### src/rtl/redmule_w_buffer_ctrl.sv
// redmule_w_buffer_ctrl: sequencer for the W-buffer latch-based SCM.
// It fills the buffer row by row from the W streamer, waits one cycle for the
// latches to settle, and then walks the read schedule for the systolic array:
// the element index is the inner loop and the column-pass offset is the outer loop.
// This repeats for n_tiles W tiles and ends with a one-cycle done pulse.
// ROWS must equal COLS because the SCM's skewed column addressing relies on it.
// Optional feature macro: REDMULE_WBUF_CTRL_PERF_EN adds two saturating
// performance counters (stream stalls and fill waits).
module redmule_w_buffer_ctrl #(
  parameter int unsigned ROWS       = 4,
  parameter int unsigned COLS       = 4,
  parameter int unsigned ELMS       = 4,
  parameter int unsigned TILE_CNT_W = 16,
  localparam int unsigned RW = (ROWS > 1) ? $clog2(ROWS) : 1,
  localparam int unsigned CW = (COLS > 1) ? $clog2(COLS) : 1,
  localparam int unsigned EW = (ELMS > 1) ? $clog2(ELMS) : 1
) (
  input  logic                  clk_i,
  input  logic                  rst_i,
  input  logic                  start_i,
  input  logic                  abort_i,
  input  logic [TILE_CNT_W-1:0] n_tiles_i,
  input  logic                  w_valid_i,
  output logic                  w_ready_o,
  output logic                  buf_write_en_o,
  output logic [RW-1:0]         buf_write_addr_o,
  input  logic                  feed_ready_i,
  output logic                  buf_read_en_o,
  output logic [EW-1:0]         buf_elms_read_addr_o,
  output logic [CW-1:0]         buf_cols_read_offs_o,
  output logic [ROWS*RW-1:0]    buf_rows_read_addr_o,
  output logic                  rdata_valid_o,
  output logic                  busy_o,
  output logic                  done_o
`ifdef REDMULE_WBUF_CTRL_PERF_EN
  ,
  output logic [31:0]           perf_stall_cnt_o,
  output logic [31:0]           perf_fill_wait_cnt_o
`endif
);

  typedef enum logic [2:0] {
    S_IDLE,
    S_FILL,
    S_SETTLE,
    S_STREAM,
    S_DRAIN,
    S_DONE
  } state_t;

  state_t                state_q;
  logic [RW-1:0]         row_cnt;
  logic [EW-1:0]         elm_cnt;
  logic [CW-1:0]         pass_cnt;
  logic [TILE_CNT_W-1:0] tile_cnt;
  logic [TILE_CNT_W-1:0] tile_next;
  logic [TILE_CNT_W-1:0] n_tiles_q;
  logic                  rdata_valid_q;
  logic                  write_hs;
  logic                  read_beat;
  logic                  last_row;
  logic                  last_elm;
  logic                  last_pass;

  // A row is written on every FILL handshake; a read beat is issued whenever
  // the array can take one during STREAM. The two states are disjoint, so the
  // write and read enables can never be high together.
  assign write_hs  = (state_q == S_FILL) && w_valid_i;
  assign read_beat = (state_q == S_STREAM) && feed_ready_i;
  assign last_row  = (row_cnt == RW'(ROWS - 1));
  assign last_elm  = (elm_cnt == EW'(ELMS - 1));
  assign last_pass = (pass_cnt == CW'(COLS - 1));
  assign tile_next = tile_cnt + TILE_CNT_W'(1);

  assign w_ready_o            = (state_q == S_FILL);
  assign buf_write_en_o       = write_hs;
  assign buf_write_addr_o     = row_cnt;
  assign buf_read_en_o        = read_beat;
  assign buf_elms_read_addr_o = elm_cnt;
  assign buf_cols_read_offs_o = pass_cnt;
  assign rdata_valid_o        = rdata_valid_q;
  assign busy_o               = (state_q != S_IDLE);
  assign done_o               = (state_q == S_DONE);

  // Row r of the array always reads buffer row r; the skew lives in the SCM.
  for (genvar r = 0; r < ROWS; r++) begin : g_rows
    assign buf_rows_read_addr_o[r*RW +: RW] = RW'(r);
  end

  // Job sequencer: abort behaves like reset and wins over every transition.
  always_ff @(posedge clk_i) begin
    if (rst_i || abort_i) begin
      state_q       <= S_IDLE;
      row_cnt       <= '0;
      elm_cnt       <= '0;
      pass_cnt      <= '0;
      tile_cnt      <= '0;
      n_tiles_q     <= '0;
      rdata_valid_q <= 1'b0;
    end else begin
      rdata_valid_q <= read_beat;
      case (state_q)
        S_IDLE: begin
          if (start_i) begin
            row_cnt  <= '0;
            elm_cnt  <= '0;
            pass_cnt <= '0;
            tile_cnt <= '0;
            if (n_tiles_i == '0) begin
              state_q <= S_DONE;
            end else begin
              n_tiles_q <= n_tiles_i;
              state_q   <= S_FILL;
            end
          end
        end
        S_FILL: begin
          if (write_hs) begin
            if (last_row) begin
              row_cnt <= '0;
              state_q <= S_SETTLE;
            end else begin
              row_cnt <= row_cnt + RW'(1);
            end
          end
        end
        S_SETTLE: state_q <= S_STREAM;
        S_STREAM: begin
          if (read_beat) begin
            if (last_elm) begin
              elm_cnt <= '0;
              if (last_pass) begin
                pass_cnt <= '0;
                tile_cnt <= tile_next;
                if (tile_next == n_tiles_q) begin
                  state_q <= S_DRAIN;
                end else begin
                  row_cnt <= '0;
                  state_q <= S_FILL;
                end
              end else begin
                pass_cnt <= pass_cnt + CW'(1);
              end
            end else begin
              elm_cnt <= elm_cnt + EW'(1);
            end
          end
        end
        S_DRAIN: state_q <= S_DONE;
        S_DONE:  state_q <= S_IDLE;
        default: state_q <= S_IDLE;
      endcase
    end
  end

`ifdef REDMULE_WBUF_CTRL_PERF_EN
  logic [31:0] stall_cnt_q;
  logic [31:0] fill_wait_cnt_q;

  // Saturating stall / fill-wait counters, restarted when a job is accepted.
  always_ff @(posedge clk_i) begin
    if (rst_i) begin
      stall_cnt_q     <= '0;
      fill_wait_cnt_q <= '0;
    end else if ((state_q == S_IDLE) && start_i && !abort_i) begin
      stall_cnt_q     <= '0;
      fill_wait_cnt_q <= '0;
    end else begin
      if ((state_q == S_STREAM) && !feed_ready_i && (stall_cnt_q != '1)) begin
        stall_cnt_q <= stall_cnt_q + 32'd1;
      end
      if ((state_q == S_FILL) && !w_valid_i && (fill_wait_cnt_q != '1)) begin
        fill_wait_cnt_q <= fill_wait_cnt_q + 32'd1;
      end
    end
  end

  assign perf_stall_cnt_o     = stall_cnt_q;
  assign perf_fill_wait_cnt_o = fill_wait_cnt_q;
`endif

endmodule
### config.mk
export PLATFORM = ihp-sg13g2
export DESIGN_NAME = redmule_w_buffer_ctrl
export DESIGN_NICKNAME = d
export VERILOG_FILES = /design/src/rtl/redmule_w_buffer_ctrl.sv
export SDC_FILE = /design/constraint.sdc
export NUM_CORES = 1
export LEC_CHECK = 0
export BUFFER_PORTS_ARGS = -buffer_cell sg13g2_buf_2
export CORE_MARGIN = 20
export CORE_UTILIZATION = 63
export DETAILED_ROUTE_END_ITERATION = 8
export PLACE_DENSITY = 0.87
export SYNTH_ARGS = -nofsm -noshare
export SYNTH_HDL_FRONTEND = slang
export SYNTH_SLANG_ARGS = --single-unit
### constraint.sdc
create_clock -name clk_i -period 2.4 [get_ports clk_i]
set_input_delay 0.12 -clock clk_i [delete_from_list [all_inputs] [get_ports clk_i]]
set_output_delay 0.12 -clock clk_i [all_outputs]
set_load 0.005 [all_outputs]
Word-level counts from Yosys, hierarchy flattened --
Index checks and enable logic that the tools add are counted.
Storage, ports and cells: word-level logic and storage cells 71, register bits after elaboration 42, RAM bits 0, memory bits (read-only) 0, memories 0, output and inout bits 20, bits in latches 0
Operators by class: muxes and demuxes 29, magnitude comparators 0, div/mod/pow operators 0, bitwise operators 1, multipliers 0, shift operators 0, equality and inequality tests 16, add/subtract/negate cells 4, reductions and logical operators 14
Operators by type and width (count):
- 16-bit 2-to-1 mux | 4
- 16-bit case mux with 2 select lines | 1
- 2-bit 2-to-1 mux | 12
- 3-bit 2-to-1 mux | 8
- 16-bit by 1-bit adder with 16-bit output (second input constant) | 1
- 16-bit == test | 1
- 16-bit zero test | 1
- 3-bit case mux with 5 select lines | 1
- 2-bit inequality test (second input constant) | 5
- 2-bit case mux with 2 select lines | 2
- 7-bit AND reduction | 1
- 2-bit by 1-bit adder with 2-bit output (second input constant) | 3
- 2-bit == test (second input constant) | 3
- 3-bit by 2-bit == test with 1-bit output (second input constant) | 2
- 3-bit == test (second input constant) | 2
- 2-bit case mux with 3 select lines | 1
- 3-bit AND reduction | 2
- 6-bit AND reduction | 1
- 3-bit nonzero test | 2
- 5-bit AND reduction | 1
- 2-bit by 1-bit inequality test with 1-bit output (second input constant) | 2
- 4-bit AND reduction | 1
- 3-bit by 1-bit == test with 1-bit output (second input constant) | 1
- 3-bit zero test | 1
- other kinds (4) | 5

Depth between registers and ports, before layout --
Gate-level depths: netlist (run 1).
depth after elaboration 7, mapped depth 10, depth with buffers taken out 8

Least setup slack after synthesis (run 1) --
No wires, ideal clock.
kind reg2reg, from reg tile_cnt[2], to reg state_q[0], library setup time 0.128 ns, arrival 1.233 ns, buffers on the path 2, stages on the path, launching flop included 9, clock period less this slack 1.361 ns, slack 1.039 ns, cell sequence dfrbpq_1 and4_1 buf_2 and2_1 buf_1 mux2_1 a21oi_1 and4_1 a21oi_1
Between the ends: word-level cells in the longest chain between the ends 7
RTL lines:
- start: declaration | RTL line 55 | logic [TILE_CNT_W-1:0] tile_cnt;
- start signal: assignment | RTL line 134 | tile_cnt <= tile_next;
- 16-bit by 1-bit adder with 16-bit output | RTL line 73 | assign tile_next = tile_cnt + TILE_CNT_W'(1);
- 16-bit == test | RTL line 135 | if (tile_next == n_tiles_q) begin
- 3-bit 2-to-1 mux | RTL line 135
- 3-bit 2-to-1 mux | RTL line 132 | if (last_pass) begin
- 3-bit 2-to-1 mux | RTL line 130 | if (last_elm) begin
- 3-bit 2-to-1 mux | RTL line 129 | if (read_beat) begin
- 3-bit case mux with 5 select lines | RTL line 102 | case (state_q)
- end signal: assignment | RTL line 127 | S_SETTLE: state_q <= S_STREAM;
- end signal: assignment | RTL line 136 | state_q <= S_DRAIN;
- end signal: assignment | RTL line 139 | state_q <= S_FILL;
- end: declaration | RTL line 51 | state_t state_q;
No other way between the ends. The select of a mux whose other input is x is not followed. A chain may end at the register's enable or synchronous reset.

Worst setup path in the final report (run 1) --
from reg state_q[1], to reg tile_cnt[12]
Between the ends: word-level cells in the longest chain between the ends 4
RTL lines:
- start signal: assignment | RTL line 93 | state_q <= S_IDLE;
- start signal: assignment | RTL line 110 | state_q <= S_DONE;
- start signal: assignment | RTL line 113 | state_q <= S_FILL;
- 3-bit by 2-bit == test with 1-bit output | RTL line 69, 102
- 1-bit logical AND | RTL line 69 | assign read_beat = (state_q == S_STREAM) && feed_ready_i;
- 2-bit inequality test (no line)
- 5-bit AND reduction (no line)
Several ways; a longest one is shown, not always the timed one.

==> results of run 1 <==
registers in the layout, indices dropped and copies added (netlist names):
signal and count:
buf_elms_read_addr_o 2, tile_cnt 16, buf_cols_read_offs_o 2, rdata_valid_o 1, buf_write_addr_o 2, state_q 3, n_tiles_q 16
per-stage QoR:
stage / instance area, um2 / setup slack, ps
finish: 5862 / 684.7
global route: 5862 / 557.1
CTS: 5862 / 725.4
detailed placement: 5699 / 741.6
global placement: 5699 / 852.9
floorplan: 5532 / 1039
layout make-up:
cell class | count | share of cell area
Clock buffer | 9 | 0.02228
Tie cell | 50 | 0.06190
Clock inverter | 6 | 0.005571
Sequential cell | 42 | 0.3510
Multi-Input combinational cell | 286 | 0.4742
Inverter | 7 | 0.006809
Timing Repair Buffer | 55 | 0.07830
where the power goes:
| group | switching (uW) | total (uW) | internal, uW |
|---|---|---|---|
| clock network | 171 | 316 | 146 |
| registers | 6.18 | 962 | 956 |
| logic | 57.2 | 101 | 44.0 |
| total | 234 | 1380 | 1150 |
routing by layer:
metal   track usage  up-vias  wire length (um)
Metal4            0        0               422
Metal1            -     1422                 -
Metal3       0.1294       67              4299
Metal5            0        -                 0
Metal2       0.1964     1178              4754
placed cells by master (no fill, tap or decap), types with 4 or more instances in the layout:
master and count:
nand2_1 41, a221oi_1 4, a21oi_1 40, buf_1 22, tielo 4, nand2b_1 29, nor4_1 6, and4_1 5
a21o_1 7, nor3_1 6, xnor2_1 13, nand3b_1 8, a22oi_1 4, o21ai_1 37, nand3_1 12, mux2_1 4
nand4_1 14, nor2_1 28, tiehi 46, inv_1 12, buf_4 9, dfrbpq_1 42, and2_1 10, nor2b_1 6
buf_2 33
worst max-delay path, stage by stage (launching register included):
cell,delay [ps]
dfrbpq_1,240
buf_1,170
inv_1,120
nor2_1,150
nand2_1,140
inv_2,90
nand2_1,80
nor2_1,130
buf_1,210
nand4_1,160
o21ai_1,120
worst paths after layout:
| path | from | endpoint | slack, ps | cells past startpoint |
|---|---|---|---|---|
| worst max-delay path | state_q[1] | tile_cnt[12] | 680 | 10 |
| worst min-delay path | n_tiles_i[14] | n_tiles_q[14] | 70 | 3 |
| worst max register to register | state_q[1] | tile_cnt[12] | 680 | 10 |
| worst min register to register | n_tiles_q[7] | n_tiles_q[7] | 320 | 2 |
kinds of logic after synthesis:
family          after synthesis
compound gates               92
xor+xnor                     15
buf+inv                      36
flops                        42
mux                           5
other cells                   2
simple gates                174
==> results.sh, run 1 <==
export IMPL_die_area_um2=17090
export IMPL_cts_root_buf="buf_4"
export IMPL_initial_core_util=0.6607
export IMPL_timing_final_crit_share=0.7147
export IMPL_grt_pass1_wl_um=15690
export IMPL_dr_first_iter_drc_count=160
export IMPL_drive_gt1_frac=0.1011
export IMPL_rsz0062_at_grt="false"
export IMPL_ir_drop_uv=2228
export IMPL_netlist_area_um2=5184
export IMPL_finalSetupViolCount=0
export IMPL_yosysWarnings=1
export IMPL_skew_ps=5.971
export IMPL_cts_tree="built"
export IMPL_drc=0
export IMPL_antenna_found_initial=0
export IMPL_crit_path_end_kind="flop"
export IMPL_cp_required_ps=2500
export IMPL_ys_ff_latch=42
export IMPL_synthXorXnorAreaFrac=0.04200
export IMPL_die_w_um=130.7
export IMPL_synthTopCellsByCount="dfrbpq_1, nand2_1, a21oi_1, o21ai_1, nand2b_1"
export IMPL_post_cts_resized=0
export IMPL_synth_area_leaders="dfrbpq_1, a21oi_1, o21ai_1, nand2_1, nand2b_1"
export IMPL_gp_congestion=0.5393
export IMPL_crit_fanout=8
export IMPL_worstSkewPairLatency_ps=230
export IMPL_netlist_cell_type_count=35
export IMPL_whs_ps=65.31
export IMPL_diodes=0
export IMPL_slew_headroom=0.8563
export IMPL_core_um2=7845
export IMPL_p_leak_uw=0.1458
export IMPL_holdCritPathClass="input port to flop"
export IMPL_status="completed"
export IMPL_synth_flop_cell="dfrbpq_1"
export IMPL_synth_most_common_cell="dfrbpq_1"
export IMPL_fillers=384
export IMPL_syn_area_per_cell_um2=14.16
export IMPL_wl_per_cell_um=20.83
export IMPL_routed_via_density=5.862
export IMPL_utilization=0.7472
export IMPL_post_dp_hpwl_um=7547
export IMPL_grt_start_max_net_pins=9
export IMPL_worst_slew_pin_slew_ps=360.3
export IMPL_synth_compound_area_frac=0.1715
export IMPL_grt_ovfl_total=0
export IMPL_drt_wl_total_um=9476
export IMPL_hold_viol=0
export IMPL_synth_largest_area_cell="dfrbpq_1"
export IMPL_drv_fanout=0
export IMPL_numPortBuffers=33
export IMPL_yosys_area_share_simple=0.3049
export IMPL_cts_hold_buf=0
export IMPL_nets=473
export IMPL_post_cts_setup_buffers=0
export IMPL_synth_area_mux_share=0.01785
export IMPL_multiInputGateArea_um2=2780
export IMPL_final_instance_count_excl_fill=455
export IMPL_setup_tns_ps=0
export IMPL_tap_cell_count=0
export IMPL_regArea_um2=2058
export IMPL_ioPinCount=42
export IMPL_synth_top_area_share=0.3969
export IMPL_drtAntennaViolNets=0
export IMPL_ys_seq_area_frac=0.3969
export IMPL_worst_setup_path_type="flop to flop"
export IMPL_crit_arrival_ps=1810
export IMPL_p_per_area_nw_per_um2=235.3
export IMPL_drt_pass1_iter_count=4
export IMPL_syn_inst=366
export IMPL_numCtsBuffers=9
export IMPL_area_growth_pct=13.09
export IMPL_path_clk_slew_ps=50
export IMPL_fin_crit_ps=1715
export IMPL_grt_pass1_vias=2665
export IMPL_cts_sinks=42
export IMPL_start_kind="flop"
export IMPL_total_power_uw=1380
export IMPL_drv_slew=0
export IMPL_grt_util_all_layers=0.07941
export IMPL_max_cap_violations=0
export IMPL_fmax_ghz=0.5830
export IMPL_synth_comb_area_leader="simple AND/OR/NAND/NOR gates"
export IMPL_num_vias=2667
export IMPL_clockBufferDepth=2
export IMPL_core_rowCount=23
export IMPL_htree_levels=3
export IMPL_dp_cells=440
export IMPL_die_y_um=130.7
No activity file was read; power rests on OpenSTA's default activity.
==> run 2, diff against run 1 <==
ABC_AREA = 1   (was default)
CORE_UTILIZATION = 51   (was 63)
PLACE_DENSITY = 0.77   (was 0.87)
clock period = 1.5 ns   (was 2.4 ns; I/O delays follow)
==> run 2 against run 1 <==
Compared with the run above:
- the run now ends with setup timing unresolved
- fmax down 14%
- core utilization down 1.8 points
- wire length up 0.13%
- first-iteration DRC count down 28%
- die area up 3.5%
- critical path depth up 4
- hold slack worse by 25 ps
- cell count up 6.4%
- synthesized area down 15%
- clock power up 55%
- critical path type unchanged
- critical endpoint is now buf_write_addr_o[0]
- largest cell class is now registers
==> results.sh, run 2 <==
export IMPL_grt_pass1_vias=2502
export IMPL_worstSetupStartpoint="tile_cnt[0]"
export IMPL_ioPinCount=42
export IMPL_setup_ws_ps=-488.0
export IMPL_syn_inst=311
export IMPL_p_switching_uw=410.3
export IMPL_mostFrequentLayoutCell="buf_1"
export IMPL_syn_area_per_cell_um2=14.18
export IMPL_grt_ovfl_total=0
export IMPL_netlist_cell_type_count=25
export IMPL_post_dp_hpwl_um=7233
export IMPL_core_rowCount=23
export IMPL_slew_headroom=0.8948
export IMPL_p_int_uw=1862
export IMPL_synth_area_leaders="dfrbpq_1, o21ai_1, nand2_1, xnor2_1, a21oi_1"
export IMPL_fmax_ghz=0.5030
export IMPL_fin_area_um2=5875
export IMPL_top_usage_layer="Metal2"
export IMPL_num_vias=2563
export IMPL_dr_first_iter_drc_count=115
export IMPL_grt_pass1_wl_um=14670
export IMPL_skew_ps=8.213
export IMPL_netlist_area_um2=4409
export IMPL_cts_sinks=42
export IMPL_tap_cell_count=0
export IMPL_drc=0
export IMPL_timing_final_crit_share=1.325
export IMPL_nets=502
export IMPL_cts_tree="built"
export IMPL_path_clk_slew_ps=40
export IMPL_numPortBuffers=33
export IMPL_grt_metal3_usage=0.1216
export IMPL_routed_via_density=5.295
export IMPL_ir_drop_uv=4452
export IMPL_fillers=372
export IMPL_power_frac_comb=0.097
export IMPL_metal4_usage=0.001607
export IMPL_crit_fanout=4
export IMPL_max_cap_violations=0
export IMPL_drt_pass1_iter_count=4
export IMPL_switching_share=0.1806
export IMPL_drv_fanout=0
export IMPL_r2r_start="tile_cnt[0]"
export IMPL_clockBufferDepth=2
export IMPL_drive_gt1_frac=0.1736
export IMPL_reg_top3="n_tiles_q x16, tile_cnt x16, state_q x3"
export IMPL_grt_util_all_layers=0.07408
export IMPL_worst_slew_pin_slew_ps=263.7
export IMPL_violations="setup timing"
export IMPL_cp_required_ps=1620
export IMPL_min_from="feed_ready_i"
export IMPL_die_y_um=133.0
export IMPL_ys_seq_area_frac=0.4667
export IMPL_core_um2=8054
export IMPL_htree_levels=3
export IMPL_multiInputGateArea_um2=2038
export IMPL_synth_flop_cell="dfrbpq_1"
export IMPL_antenna_found_initial=0
export IMPL_hold_viol=0
export IMPL_cts_hold_buf=0
export IMPL_dp_cells=443
export IMPL_die_area_um2=17680
export IMPL_finalSetupViolCount=7
export IMPL_initial_core_util=0.5474
export IMPL_p_leak_uw=0.1667
export IMPL_dpl_cell_area_um2=5416
export IMPL_final_instance_count_excl_fill=484
export IMPL_rsz0062_at_grt="true"
export IMPL_die_w_um=133.0
export IMPL_drtAntennaViolNets=0
export IMPL_gp_congestion=0.5413
export IMPL_power_frac_seq=0.688
export IMPL_worstSkewPairLatency_ps=230
export IMPL_ys_ff_latch=42
export IMPL_crit_path_end_kind="flop"
export IMPL_grtUsagemetal2=0.1806
export IMPL_synth_largest_area_cell="dfrbpq_1"
export IMPL_diodes=0
export IMPL_drv_slew=0
export IMPL_yosysWarnings=1
export IMPL_area_growth_pct=33.25
export IMPL_crit_arrival_ps=2110
export IMPL_synthTopCellsByCount="dfrbpq_1, inv_1, nand2_1, o21ai_1"
export IMPL_p_per_area_nw_per_um2=386.7
export IMPL_start_kind="flop"
export IMPL_regArea_um2=2068
export IMPL_fin_crit_ps=1988
export IMPL_power_share_clock=0.215
export IMPL_wl_per_cell_um=19.60
export IMPL_utilization=0.7294
export IMPL_drt_wl_total_um=9488
export IMPL_worst_setup_path_type="flop to flop"
export IMPL_cts_root_buf="buf_4"
export IMPL_numCtsBuffers=9
export IMPL_layout_common_cells="buf_1, tiehi, inv_1, buf_2, dfrbpq_1"
export IMPL_grt_start_max_net_pins=9
export IMPL_holdCritPathClass="input port to flop"
export IMPL_status="finished, violations left"
export IMPL_synth_top_area_share=0.4667
[run 2: final cells by class]
class	count	share of cell area
repair buffers	126	0.1717
flip-flops and latches	42	0.3521
clock buffers	9	0.02224
inverters	42	0.03984
tie cells	50	0.06177
multi-input cells	209	0.3468
clock inverters	6	0.005559
[run 2: what timing repair did]
action                     in CTS  in global routing
gates resized for setup         8                 23
setup buffers                   4                 29
setup endpoints to repair       5                 23
pin swaps                       3                 14
[run 2: cells by family (layout without fill, tap and decap cells)]
| group | after synthesis | after routing | share of synthesized area |
|---|---|---|---|
| other | 2 | 50 | 0.003292 |
| XOR/XNOR | 19 | 19 | 0.06255 |
| AO/OA/AOI/OAI | 66 | 66 | 0.1378 |
| AND/OR/NAND/NOR | 124 | 124 | 0.2477 |
| flip-flops | 42 | 42 | 0.4667 |
| buffers and inverters | 58 | 183 | 0.08190 |
[run 2: critical path, stage by stage (launching register included)]
cell and delay [ps]:
dfrbpq_2 220, nand3_1 130, buf_2 110, nor3_2 90
nand4_1 150, nor3_2 160, nand4_1 220, xnor2_1 180
xnor2_1 130, nor2_2 80, nand4_1 140, buf_4 130
nand2_2 40, nand2_1 50, nor2b_1 70
[run 2: power groups by stage]
stage / clock network [uW] / logic [uW] / registers [uW]
after global placement: 0 / 197 / 1580
after CTS: 507 / 205 / 1560
after floorplan: 0 / 134 / 1580
final: 489 / 220 / 1560
after detailed placement: 0 / 202 / 1580
after global routing: 552 / 246 / 1560
[run 2: final timing paths]
path,slack (ps),depth (start not counted),end
max,-490,14,buf_write_addr_o[0]
min,40,3,rdata_valid_o
max reg2reg,-490,14,buf_write_addr_o[0]
min reg2reg,300,2,buf_cols_read_offs_o[1]
[run 2: per-stage QoR]
stage / setup slack (ps) / hold WS (ps) / setup TNS [ps] / total power (uW)
5_1_grt: -626.1 / 29.09 / -3271 / 2360
4_1_cts: -323.5 / 37.30 / -1202 / 2272
2_1_floorplan: -196.7 / 190.4 / -627.7 / 1711
3_5_place_dp: -382.5 / 283.2 / -1341 / 1783
3_3_place_gp: -308.4 / 273.9 / -1106 / 1777
6_report: -488.0 / 39.83 / -2359 / 2272
[run 2: per-layer routing]
layer / share of wire / wire length, um
Metal3: 0.45 / 4296
Metal5: 0 / 0
Metal2: 0.51 / 4816
Metal4: 0.040 / 375
